[src/rtl/ecc_pkg.sv]
// ecc_pkg: shared definitions for the SEC-DED codeword encoder.
// Mode encodings, data/check-bit counts per mode, codeword widths and the
// column-code helper used by the parity generator.
package ecc_pkg;

    typedef enum logic [1:0] {
        MODE_SMALL   = 2'b00,
        MODE_MEDIUM  = 2'b01,
        MODE_LARGE   = 2'b10,
        MODE_ILLEGAL = 2'b11
    } cw_mode_e;

    localparam int unsigned K_SMALL  = 4;
    localparam int unsigned K_MEDIUM = 11;
    localparam int unsigned K_LARGE  = 26;

    localparam int unsigned R_SMALL  = 3;
    localparam int unsigned R_MEDIUM = 4;
    localparam int unsigned R_LARGE  = 5;

    localparam int unsigned CW_W_SMALL  = K_SMALL  + R_SMALL  + 1;
    localparam int unsigned CW_W_MEDIUM = K_MEDIUM + R_MEDIUM + 1;
    localparam int unsigned CW_W_LARGE  = K_LARGE  + R_LARGE  + 1;

    localparam int unsigned K_MAX = K_LARGE;
    localparam int unsigned R_MAX = R_LARGE;

    // Number of data bits carried by a mode (0 for the illegal mode).
    function automatic logic [31:0] data_bits(input logic [1:0] mode);
        case (mode)
            MODE_SMALL:  return K_SMALL;
            MODE_MEDIUM: return K_MEDIUM;
            MODE_LARGE:  return K_LARGE;
            default:     return 32'd0;
        endcase
    endfunction

    // Number of Hamming check bits for a mode (overall parity excluded).
    function automatic logic [31:0] check_bits(input logic [1:0] mode);
        case (mode)
            MODE_SMALL:  return R_SMALL;
            MODE_MEDIUM: return R_MEDIUM;
            MODE_LARGE:  return R_LARGE;
            default:     return 32'd0;
        endcase
    endfunction

    // Mask keeping only the data bits a mode actually encodes.
    function automatic logic [31:0] data_mask(input logic [1:0] mode);
        return (32'd1 << data_bits(mode)) - 32'd1;
    endfunction

    // Column code of data bit idx: the (idx+1)-th integer >= 3 that is not
    // a power of two (3, 5, 6, 7, 9, ...).
    function automatic logic [4:0] col_code(input int unsigned idx);
        logic [4:0]  res;
        int unsigned cnt;
        res = '0;
        cnt = 0;
        for (int unsigned v = 3; v < 32; v++) begin
            if ((v & (v - 1)) != 0) begin
                if (cnt == idx) res = 5'(v);
                cnt++;
            end
        end
        return res;
    endfunction

endpackage

[src/rtl/ecc_parity_gen.sv]
// ecc_parity_gen: combinational SEC-DED codeword builder.
// Layout: data at [K-1:0], check bit Cj at K+j, overall parity at K+r,
// everything above zero. Illegal mode yields an all-zero codeword.
module ecc_parity_gen
    import ecc_pkg::*;
(
    input  logic [31:0] i_data,
    input  logic [1:0]  i_mode,
    output logic [31:0] o_cw
);

    logic [31:0] w_k;
    logic [31:0] w_r;
    logic [31:0] w_data;
    logic [4:0]  w_code;
    logic [4:0]  w_chk;
    logic        w_par;
    logic [31:0] w_cw;

    // Check bits from masked data, then place checks and overall parity.
    always_comb begin
        w_k    = data_bits(i_mode);
        w_r    = check_bits(i_mode);
        w_data = i_data & data_mask(i_mode);
        w_code = '0;
        w_chk  = '0;
        // Masked-off data bits are zero, so every column can be visited
        // and check bits at or above r stay zero for the shorter modes.
        for (int unsigned i = 0; i < K_MAX; i++) begin
            w_code = col_code(i);
            for (int unsigned j = 0; j < R_MAX; j++) begin
                if (w_code[j[2:0]] && w_data[i[4:0]]) begin
                    w_chk[j[2:0]] = ~w_chk[j[2:0]];
                end
            end
        end
        w_par = (^w_data) ^ (^w_chk);
        w_cw  = w_data;
        for (int unsigned j = 0; j < R_MAX; j++) begin
            if (j < w_r) w_cw[5'(w_k + j)] = w_chk[j[2:0]];
        end
        w_cw[5'(w_k + w_r)] = w_par;
        if (i_mode == MODE_ILLEGAL) w_cw = '0;
        o_cw = w_cw;
    end

endmodule

[src/rtl/ecc_encoder.sv]
// ecc_encoder: 2-stage valid/ready SEC-DED encoder with delivered-word counter.
// Stage 1 registers masked data and mode, stage 2 registers the codeword.
// Optional build macro ECC_NOISE_EN adds a noise_mask input XORed into the
// codeword when stage 2 loads.
module ecc_encoder
    import ecc_pkg::*;
#(
    parameter int AMBA_WORD = 32,
    parameter int CNT_WIDTH = 16
)
(
    input  logic                 clk,
    input  logic                 rst,
    input  logic                 in_valid,
    output logic                 in_ready,
    input  logic [AMBA_WORD-1:0] data_in,
    input  logic [1:0]           cw_mode,
    output logic                 out_valid,
    input  logic                 out_ready,
    output logic [AMBA_WORD-1:0] cw_out,
    output logic [1:0]           out_mode,
    output logic                 illegal,
    output logic [CNT_WIDTH-1:0] enc_count
`ifdef ECC_NOISE_EN
    ,
    input  logic [AMBA_WORD-1:0] noise_mask
`endif
);

    logic                 r_s1_valid;
    logic [AMBA_WORD-1:0] r_s1_data;
    logic [1:0]           r_s1_mode;
    logic                 r_s2_valid;
    logic [AMBA_WORD-1:0] r_s2_cw;
    logic [1:0]           r_s2_mode;
    logic                 r_s2_illegal;
    logic [CNT_WIDTH-1:0] r_cnt;

    logic                 w_s2_ready;
    logic                 w_s1_adv;
    logic                 w_accept;
    logic                 w_deliver;
    logic [AMBA_WORD-1:0] w_cw;

    ecc_parity_gen u_parity (
        .i_data (r_s1_data),
        .i_mode (r_s1_mode),
        .o_cw   (w_cw)
    );

    // Handshake: stage 2 frees when empty or draining; stage 1 follows it.
    // in_ready reduces to !s1_valid || !s2_valid || out_ready outside reset.
    always_comb begin
        w_s2_ready = !r_s2_valid || out_ready;
        w_s1_adv   = r_s1_valid && w_s2_ready;
        in_ready   = !rst && (!r_s1_valid || w_s2_ready);
        w_accept   = in_valid && in_ready;
        w_deliver  = r_s2_valid && out_ready;
    end

    // Stage 1: capture masked data and mode on accept, empty when it advances.
    always_ff @(posedge clk) begin
        if (rst) begin
            r_s1_valid <= 1'b0;
            r_s1_data  <= '0;
            r_s1_mode  <= '0;
        end else if (w_accept) begin
            r_s1_valid <= 1'b1;
            r_s1_data  <= data_in & data_mask(cw_mode);
            r_s1_mode  <= cw_mode;
        end else if (w_s1_adv) begin
            r_s1_valid <= 1'b0;
        end
    end

    // Stage 2: load codeword from stage 1, hold it until downstream takes it.
    always_ff @(posedge clk) begin
        if (rst) begin
            r_s2_valid   <= 1'b0;
            r_s2_cw      <= '0;
            r_s2_mode    <= '0;
            r_s2_illegal <= 1'b0;
        end else if (w_s1_adv) begin
            r_s2_valid   <= 1'b1;
`ifdef ECC_NOISE_EN
            r_s2_cw      <= w_cw ^ noise_mask;
`else
            r_s2_cw      <= w_cw;
`endif
            r_s2_mode    <= r_s1_mode;
            r_s2_illegal <= (r_s1_mode == MODE_ILLEGAL);
        end else if (w_deliver) begin
            r_s2_valid   <= 1'b0;
        end
    end

    // Delivered-word counter, saturating at all-ones.
    always_ff @(posedge clk) begin
        if (rst) begin
            r_cnt <= '0;
        end else if (w_deliver && (r_cnt != '1)) begin
            r_cnt <= r_cnt + CNT_WIDTH'(1);
        end
    end

    assign out_valid = r_s2_valid;
    assign cw_out    = r_s2_cw;
    assign out_mode  = r_s2_mode;
    assign illegal   = r_s2_valid && r_s2_illegal;
    assign enc_count = r_cnt;

endmodule

[config.mk]
export PLATFORM = asap7
export DESIGN_NAME = ecc_encoder
export DESIGN_NICKNAME = d
export VERILOG_FILES = /design/src/rtl/ecc_pkg.sv /design/src/rtl/ecc_parity_gen.sv /design/src/rtl/ecc_encoder.sv
export SDC_FILE = /design/constraint.sdc
export NUM_CORES = 1
export LEC_CHECK = 0
export BUFFER_PORTS_ARGS = -buffer_cell BUFx2_ASAP7_75t_R
export CAP_MARGIN = 5
export CORE_MARGIN = 1
export CORE_UTILIZATION = 44
export CORNER = WC
export CTS_CLUSTER_DIAMETER = 20
export CTS_CLUSTER_SIZE = 10
export DETAILED_ROUTE_END_ITERATION = 8
export PLACE_DENSITY = 0.71
export SLEW_MARGIN = 20
export SYNTH_ARGS = -nofsm -noshare
export SYNTH_HDL_FRONTEND = slang
export SYNTH_HIERARCHICAL = 1
export SYNTH_MINIMUM_KEEP_SIZE = 0
export SYNTH_SLANG_ARGS = --single-unit
[constraint.sdc]
# times in ps, capacitances in fF
create_clock -name clk -period 560 [get_ports clk]
set_input_delay 112 -clock clk [delete_from_list [all_inputs] [get_ports clk]]
set_output_delay 112 -clock clk [all_outputs]
set_load 10 [all_outputs]
==> summary.txt, run 1 <==
clk slew on worst S/H paths = 38 ps
Adder-Cell Fraction of Synth Area = 0%
Worst path most repeated cell = XNOR2x1
Worst EP arrival = 651 ps
syn avg cell area = 0.119 um^2
Post-Synthesis Cell Area = 72.1 um^2
worst hold start = in_valid
Inserted Diodes = 0
largest cells by area after synthesis = DFFHQNx1, OA211x2, BUFx2
Die Y = 14.8 um
CTS max path bufs = 2
synth unique cells = 36
worst reg2reg setup slack = -4 ps
Root Driver = BUFx4
Worst Slack Setup Final = -4.08 ps
failing checks = setup timing
compound-gate portion of the synthesized area = 17.2%
most common cell after layout, fill and taps aside = BUFx2
gate count after technology mapping = 604
CP Cell Sequence = INVx1, XNOR2x2, XNOR2x2, XNOR2x1, XNOR2x1, AND2x2, XNOR2x1, XNOR2x2, XNOR2x1, AO22x2, OA211x2
VDD IR max = 1.33 mV
drt total wl = 1.28 mm
IO Pins = 91
# setup viols final = 1
core area = 162 um^2
crit path kind = reg -> reg
overall routing resource usage = 7.39%
largest net degree at the start of global routing = 49
period utilization = 101%
final slew viol count = 0
drt first pass iters = 3
outcome = finished, violations left
dpl cell area = 79.1 um^2
Initial DRC Count = 111
cell area power density = 4340 mW/mm^2
CP Launch Point = r_s1_data[22]
vias in the first global route = 4,805
final core occ = 51.2%
simple-gate area share of the yosys netlist = 23.4%
Final Wtd Congestion = 0.558
HPWL after DPL = 996 um
CP max-delay cell = DFFHQNx1
antenna-violating nets left = 0
CTS Sinks = 81
Synth top area share = 32.8%
H-tree depth = 3
Synth Flop Type = DFFHQNx1
Die ar. = 219 um^2
CP Max Fanout = 3
crit path capture = cw_out[15]
GRT overflow = 0
R2R depth = 11
share of layout cells above drive strength 1 = 44.0%
crit end category = register
r2r endpoint = cw_out[15]
Final Skew = 6.09 ps
biggest cell delay along the critical path = 89 ps
reg2reg start = r_s1_data[22]
biggest area consumer among synthesized cells = DFFHQNx1
post-synthesis xor/xnor area fraction = 13.0%
Final nets = 729
Seq/Total Area, Yosys = 32.8%
Initial Utilization = 44.6%
Remaining DRCs = 0
FILL cells = 841
Hold Vio Cnt, Final = 0
CP required = 647 ps
most frequent cells in the layout = BUFx2, DFFHQNx1, INVx1
first-pass GRT wire length = 2.10 mm
worst hold margin = 51.3 ps
vias = 4,856
post-synthesis register bit count = 81
yosys warns = 33
Inserted Clock Buffers = 9
Max Clk Rate = 1.77 GHz
Period minus WS final = 564 ps
fraction of registers with async set/reset = 0%
Vias/cell = 6.15
I/O Buffers = 84
Worst-Skew Late Latency = 93 ps
Lkg Pwr = 1120 nW
Worst Setup Start Kind = register
# rows = 47
Post-Layout Inst Area = 82.8 um^2
Slew HR = 30.2%
Max-cap violations = 0
RSZ-0062 raised after global routing = yes
Wirelength per Cell = 1.62 um
Worst Hold Class = in -> reg
Slew @ Worst Pin = 223 ps
TritonCTS clock tree = built
largest family of logic cells by synthesized area = simple AND/OR/NAND/NOR gates
Die W = 14.8 um
Layout area overhead = 14.9%
-- stage by stage --
stage	power (W)	TNS (ps)	setup slack [ps]	cells
floorplan	0.000240	-78.7	-25.4	603
global placement	0.000253	-0.621	-0.621	757
detailed placement	0.000254	-8.06	-4.91	757
CTS	0.000360	-4.63	-4.57	780
global route	0.000369	-53.8	-18.0	790
finish	0.000359	-4.08	-4.08	790
-- area by class of cell --
type                    instances  area, um^2  share of cell area, %
inverters                      91        4.23                   5.10
multi-input cells             358        38.6                   46.6
well taps                      94        2.74                   3.31
repair buffers                150        11.3                   13.6
clock buffers                  15        2.26                   2.73
clock inverters                 1       0.102                  0.123
flip-flops and latches         81        23.6                   28.5
-- layer usage --
metal	routed length (um)	part of all wire, %	track usage [%]	vias up
M1	-	-	-	2057
M3	623	49	14.9	198
M7	0	0	0	-
M5	43	3.4	2.15	0
M6	0	0	0	0
M4	88	6.9	2.49	55
M2	522	41	16.3	2546
-- logic make-up (layout without fill, tap and decap cells) --
| family | after synthesis | count (layout) |
|---|---|---|
| xor gates and xnor gates | 57 | 57 |
| buffers and inverters | 164 | 257 |
| and+or+nand+nor | 187 | 187 |
| other | 1 | 0 |
| AOI/OAI and AO/OA | 114 | 114 |
| DFF | 81 | 81 |
-- critical path, delay by kind of cell (launching register included) --
family	cells	cell delay, ps
xor+xnor	7	314
compound gates	2	90
flops	1	89
simple gates	1	36
buf+inv	1	28
-- Yosys cell counts (14+ instances only) --
cell and instances:
NOR2x1 37, AO21x1 33, NAND2x1 48, XNOR2x1 14, INVx1 89, OR3x1 14, XNOR2x2 28, OA211x2 41
AND2x2 25, AND3x1 47, DFFHQNx1 81, BUFx2 62, XOR2x2 14
-- repair_timing --
| action | in CTS | in global routing |
|---|---|---|
| setup buffers | 7 | 8 |
| hold buffers | 0 | 0 |
| endpoints found under the setup margin | 4 | 5 |
| gates resized for setup | 1 | 1 |
| pin swaps | 8 | 6 |
-- where the power goes --
part | switching [W] | total, W | internal [W]
registers | 0.00000459 | 0.000147 | 0.000143
logic | 0.0000540 | 0.000103 | 0.0000479
clock network | 0.0000463 | 0.000109 | 0.0000626
-- worst min-delay path by stage --
stage                         end  slack (ps)  cells after the start
floorplan           enc_count[15]          81                      1
global placement    enc_count[15]          83                      1
detailed placement  enc_count[15]          86                      1
CTS                    r_s1_valid          49                      3
global route           r_s1_valid          49                      3
finish                 r_s1_valid          51                      3
-- state kept, by name, indices dropped and copies added (netlist names) --
signal	flops
cw_out	32
enc_count	16
out_mode	2
out_valid	1
r_s1_data	26
r_s1_mode	2
r_s1_valid	1
r_s2_illegal	1
Power figures use the tool's default switching activity.
==> run 2: changes to the inputs <==
PLACE_DENSITY = 0.68   (was 0.71)
SYNTH_HIERARCHICAL = default   (was 1)
SYNTH_MINIMUM_KEEP_SIZE = default   (was 0)
clock period = 570 ps   (was 560 ps; I/O delays follow)
==> run 2 against run 1 <==
The flow still finishes with violations (setup timing). Sequential cell count unchanged. Core utilization rose by 2.9 points. Combinational power grew 6%. Clock power is 17% lower. Setup slack got worse by 12 ps. Synthesized cell count down 10%. Synthesized area shrank 5.5%. Register-to-register slack got worse by 12 ps. Critical path type unchanged. Largest cell class unchanged. Largest power group unchanged.
==> summary.txt, run 2 <==
cell area power density = 4210 mW/mm^2
Worst Hold Class = in -> reg
CTS max path bufs = 2
Final Non-Filler Cells = 764
Max Clk Rate = 1.71 GHz
yosys warns = 1
IO Pins = 91
largest net degree at the start of global routing = 44
Period minus WS final = 586 ps
HPWL after DPL = 1.09 mm
drt total wl = 1.36 mm
Seq/Total Area, Yosys = 34.7%
max FFs per register = 32
I/O Buffers = 84
Max-cap violations = 0
M4 routed WL = 122 um
synth unique cells = 35
outcome = finished, violations left
Initial DRC Count = 127
first-pass GRT wire length = 2.16 mm
vias in the first global route = 4,582
Inserted Clock Buffers = 9
Final Wtd Congestion = 0.550
Slew @ Worst Pin = 192 ps
crit path kind = reg -> reg
Die W = 14.4 um
vias = 4,912
Worst EP arrival = 662 ps
hold buffers post-CTS = 0
VDD IR max = 1.90 mV
Vias/cell = 6.43
largest family of logic cells by synthesized area = simple AND/OR/NAND/NOR gates
overall routing resource usage = 8.00%
worst reg2reg setup slack = -16 ps
Remaining DRCs = 0
CTS Sinks = 81
Adder-Cell Fraction of Synth Area = 0%
CP required = 647 ps
most frequent cells in the layout = BUFx2, DFFHQNx1, INVx1
syn avg cell area = 0.125 um^2
RSZ-0062 raised after global routing = yes
Layout area overhead = 19.4%
failing checks = setup timing
compound-gate portion of the synthesized area = 19.4%
Int Pwr = 0.000235 W
period utilization = 103%
Worst-Skew Late Latency = 95 ps
drt first pass iters = 3
# setup viols final = 3
Die ar. = 209 um^2
TritonCTS clock tree = built
post-synthesis xor/xnor area fraction = 13.5%
Wirelength per Cell = 1.78 um
H-tree depth = 3
# rows = 45
post-synthesis register bit count = 81
final slew viol count = 0
most common cell after layout, fill and taps aside = BUFx2
Final nets = 708
Lkg Pwr = 1090 nW
GRT overflow = 0
share of layout cells above drive strength 1 = 44.5%
simple-gate area share of the yosys netlist = 23.4%
Slew HR = 39.9%
Sw Ratio = 31.1%
Worst Setup Start Kind = register
antenna-violating nets left = 0
Final Skew = 7.53 ps
Initial Utilization = 45.3%
CP Max Fanout = 6
WL M3 = 633 um
gate count after technology mapping = 543
post-synth net total = 581
Post-synth top cells = DFFHQNx1, INVx1, NOR2x1, XNOR2x2, AND3x1
count leader, synth = DFFHQNx1
largest cells by area after synthesis = DFFHQNx1, XNOR2x2, NOR2x1
Pwr Total = 0.000342 W
M2 WL = 554 um
core area = 150 um^2
clk slew on worst S/H paths = 40 ps
crit end category = register
clock network power share = 26.3%
Worst Slack Setup Final = -15.9 ps
Root Driver = BUFx4
sequential share of power = 41.8%
Inserted Diodes = 0
biggest area consumer among synthesized cells = DFFHQNx1
P_sw = 0.000106 W
fraction of registers with async set/reset = 0%
Die Y = 14.4 um
Synth top area share = 34.7%
Cells after DPL = 743
Post-Synthesis Cell Area = 68.1 um^2
Hold Vio Cnt, Final = 0
Synth Flop Type = DFFHQNx1
Comb power frac = 31.8%
## run 2: power by group through the flow
stage          combinational [W]  sequential [W]  clock (W)
2_1_floorplan          0.0000856        0.000148          0
3_3_place_gp            0.000107        0.000149          0
3_5_place_dp            0.000108        0.000149          0
4_1_cts                 0.000109        0.000143  0.0000912
5_1_grt                 0.000113        0.000143  0.0000953
6_report                0.000109        0.000143  0.0000901
## run 2: metal layers
metal	part of all wire, %	global-route usage, %	up-vias
M1	-	-	2028
M2	41	18.2	2583
M3	47	15.4	244
M4	9.0	2.83	57
M5	3.5	2.71	0
M6	0	0	0
M7	0	0	-
## run 2: cells by family (layout without fill, tap and decap cells)
kind of cell | after synthesis | in the layout
flip-flops | 81 | 81
AO/OA/AOI/OAI | 118 | 118
buffers and inverters | 111 | 242
AND/OR/NAND/NOR | 176 | 176
XOR/XNOR | 57 | 57
## run 2: critical path: stages, from the launching register on
cell,delay (ps)
DFFHQNx1,95
BUFx3,37
XNOR2x2,51
AND2x2,29
OA21x2,40
OA211x2,59
OA21x2,41
OR4x1,65
NAND3x1,53
AND5x1,70
OR3x2,26
## run 2: cell type report
cell class / instances / area, um^2
clock buffers: 12 / 1.63
clock inverters: 3 / 0.248
fillers: 817 / 69.0
inverters: 72 / 3.18
multi-input cells: 351 / 38.3
flip-flops and latches: 81 / 23.6
well taps: 90 / 2.62
repair buffers: 155 / 11.7
## run 2: repair_timing
| item | in CTS | in global routing |
|---|---|---|
| pin swaps | 4 | 3 |
| setup buffers | 5 | 1 |
| resized for setup | 2 | 1 |
| setup endpoints to repair | 3 | 3 |
## run 2: final timing paths
check                    start    endpoint  cells past startpoint
hold reg to reg     cw_out[18]  cw_out[18]                      1
hold / removal        in_valid  r_s1_valid                      3
setup / recovery  r_s1_data[1]  cw_out[15]                     10
setup reg to reg  r_s1_data[1]  cw_out[15]                     10
## run 2: metrics by stage
step	setup WS (ps)	utilization (%)	setup TNS [ps]	hold slack (ps)	cell area, um^2
after floorplan	-13.3	-	-13.3	75.0	68.1
after global placement	-15.7	52.5	-18.3	77.6	78.9
after detailed placement	-20.4	52.5	-32.4	77.2	78.9
after CTS	-17.9	54.0	-26.5	46.6	81.2
after global routing	-30.6	54.1	-68.4	45.3	81.3
final	-15.9	54.1	-22.2	50.5	81.3
==> run 3: changes to the inputs <==
CELL_PAD_IN_SITES_DETAIL_PLACEMENT = 0   (was default)
CELL_PAD_IN_SITES_GLOBAL_PLACEMENT = 1   (was default)
PLACE_DENSITY = 0.83   (was 0.68)
==> run 3 against run 2 <==
The run still ends with setup timing unresolved. Power grew 0.16%. Setup slack lost 6.9 ps. Non-clock buffer count shrank 2. Sequential share of layout area grew 0.086 points. Maximum frequency shrank 1.2%. Wire length grew 2.2%. Count of clock-buffer cells in the layout shrank 1. Sequential power is essentially flat. Clock skew grew 0.059 ps. Critical path type unchanged. Highest routed layer unchanged.
==> summary.txt, run 3 (same netlist as run 2, synthesis figures left out) <==
# setup viols final = 3
Worst Slack Setup Final = -22.9 ps
Remaining DRCs = 0
clk slew on worst S/H paths = 42 ps
CP required = 646 ps
vias = 4,974
Wirelength per Cell = 1.82 um
most frequent cells in the layout = BUFx2, DFFHQNx1, INVx1
Inserted Clock Buffers = 9
CTS Sinks = 81
Reg area = 23.6 um^2
WL M3 = 670 um
R2R depth = 9
Max Clk Rate = 1.69 GHz
CP Launch Point = r_s1_data[1]
CP Max Fanout = 6
overall routing resource usage = 8.28%
IO Pins = 91
FILL cells = 825
drt total wl = 1.39 mm
period utilization = 104%
VDD IR max = 1.35 mV
multi-input logic area = 38.3 um^2
H-tree depth = 3
drt first pass iters = 4
worst hold path depth = 3
TritonCTS clock tree = built
max FFs per register = 32
Layout area overhead = 19.1%
crit end category = register
GRT overflow = 0
# rows = 45
Lkg Pwr = 1080 nW
Final Wtd Congestion = 0.563
reg2reg start = r_s1_data[1]
r2r endpoint = cw_out[15]
HPWL after DPL = 1.09 mm
Slew @ Worst Pin = 184 ps
Period minus WS final = 593 ps
share of layout cells above drive strength 1 = 44.6%
Vias/cell = 6.52
worst hold start = in_valid
Worst-Skew Late Latency = 97 ps
outcome = finished, violations left
M4 routed WL = 112 um
most common cell after layout, fill and taps aside = BUFx2
Worst Hold Class = in -> reg
Root Driver = BUFx4
vias in the first global route = 4,750
failing checks = setup timing
Hold Vio Cnt, Final = 0
worst hold margin = 49.8 ps
setup_tns = -43.4 ps
largest net degree at the start of global routing = 44
Die Y = 14.4 um
Max-cap violations = 0
I/O Buffers = 84
core area = 150 um^2
cell area power density = 4220 mW/mm^2
crit path kind = reg -> reg
final slew viol count = 0
Final nets = 706
CTS max path bufs = 2
Worst Setup Start Kind = register
first-pass GRT wire length = 2.23 mm
Slew HR = 42.6%
M2 WL = 561 um
worst reg2reg setup slack = -23 ps
WHS Endpoint = r_s1_valid
antenna-violating nets left = 0
Die ar. = 209 um^2
Die W = 14.4 um
Worst EP arrival = 669 ps
Initial Utilization = 45.3%
Final Skew = 7.59 ps
Inserted Diodes = 0
RSZ-0062 raised after global routing = yes
Initial DRC Count = 117
## run 3: cell types whose count changed in the layout (fill, tap and decap cells not counted)
| cell | delta |
|---|---|
| BUFx5 | +1 |
| BUFx3 | -3 |
| DFFHQNx1 | -1 |
| INVx3 | +1 |
| BUFx6f | -1 |
| BUFx10 | -1 |
| BUFx4f | +1 |
| INVx5 | +1 |
| DFFHQNx2 | +1 |
## run 3: worst max-delay path by stage
| stage | slack (ps) | cells past startpoint | to |
|---|---|---|---|
| 2_1_floorplan | -13 | 10 | cw_out[15] |
| 3_3_place_gp | -15 | 9 | cw_out[15] |
| 3_5_place_dp | -21 | 9 | cw_out[15] |
| 4_1_cts | -23 | 9 | cw_out[15] |
| 5_1_grt | -31 | 9 | cw_out[15] |
| 6_report | -23 | 9 | cw_out[15] |
## run 3: power by group
| part | switching [W] | leakage (nW) | internal (W) |
|---|---|---|---|
| Sequential | 0.00000374 | 211 | 0.000139 |
| Combinational | 0.0000582 | 840 | 0.0000502 |
| Clock | 0.0000481 | 33.4 | 0.0000420 |
## run 3: cell type report
type | instances | area share [%]
tap | 90 | 3.24
multi-input combinational | 351 | 47.2
sequential | 81 | 29.1
clock buffer | 11 | 1.82
timing repair buffer | 153 | 14.1
inverter | 72 | 3.92
clock inverter | 5 | 0.521
## run 3: repair_timing
action | in CTS | in global routing
resized for setup | 0 | 2
endpoints found under the hold margin | 0 | 0
hold buffers | 0 | 0
pin swaps | 5 | 6
setup endpoints to repair | 3 | 3
setup buffers | 1 | 4
## run 3: worst max-delay path: stages, from the launching register on
cell	delay, ps
DFFHQNx1	102
XOR2x2	57
OA211x2	55
AO21x1	43
OA211x2	59
OA21x2	40
OR4x1	65
NAND3x1	54
AND5x1	71
OR3x2	27
## run 3: routing by layer
metal	global-route usage [%]	part of all wire, %	vias up
M7	0	0	-
M4	2.83	8.1	57
M5	2.79	3.1	0
M6	0	0	0
M2	18.3	40	2669
M3	16.4	48	223
M1	-	-	2025
## run 3: per-stage QoR
stage	cell area [um^2]	setup slack [ps]	total power [W]	cells	util, %
4_1_cts	80.7	-23.3	0.000343	759	53.7
2_1_floorplan	68.1	-13.3	0.000234	543	-
5_1_grt	81.1	-31.3	0.000352	763	54.0
3_5_place_dp	78.7	-20.7	0.000256	742	52.4
6_report	81.1	-22.9	0.000343	763	54.0
3_3_place_gp	78.7	-14.5	0.000255	742	52.4
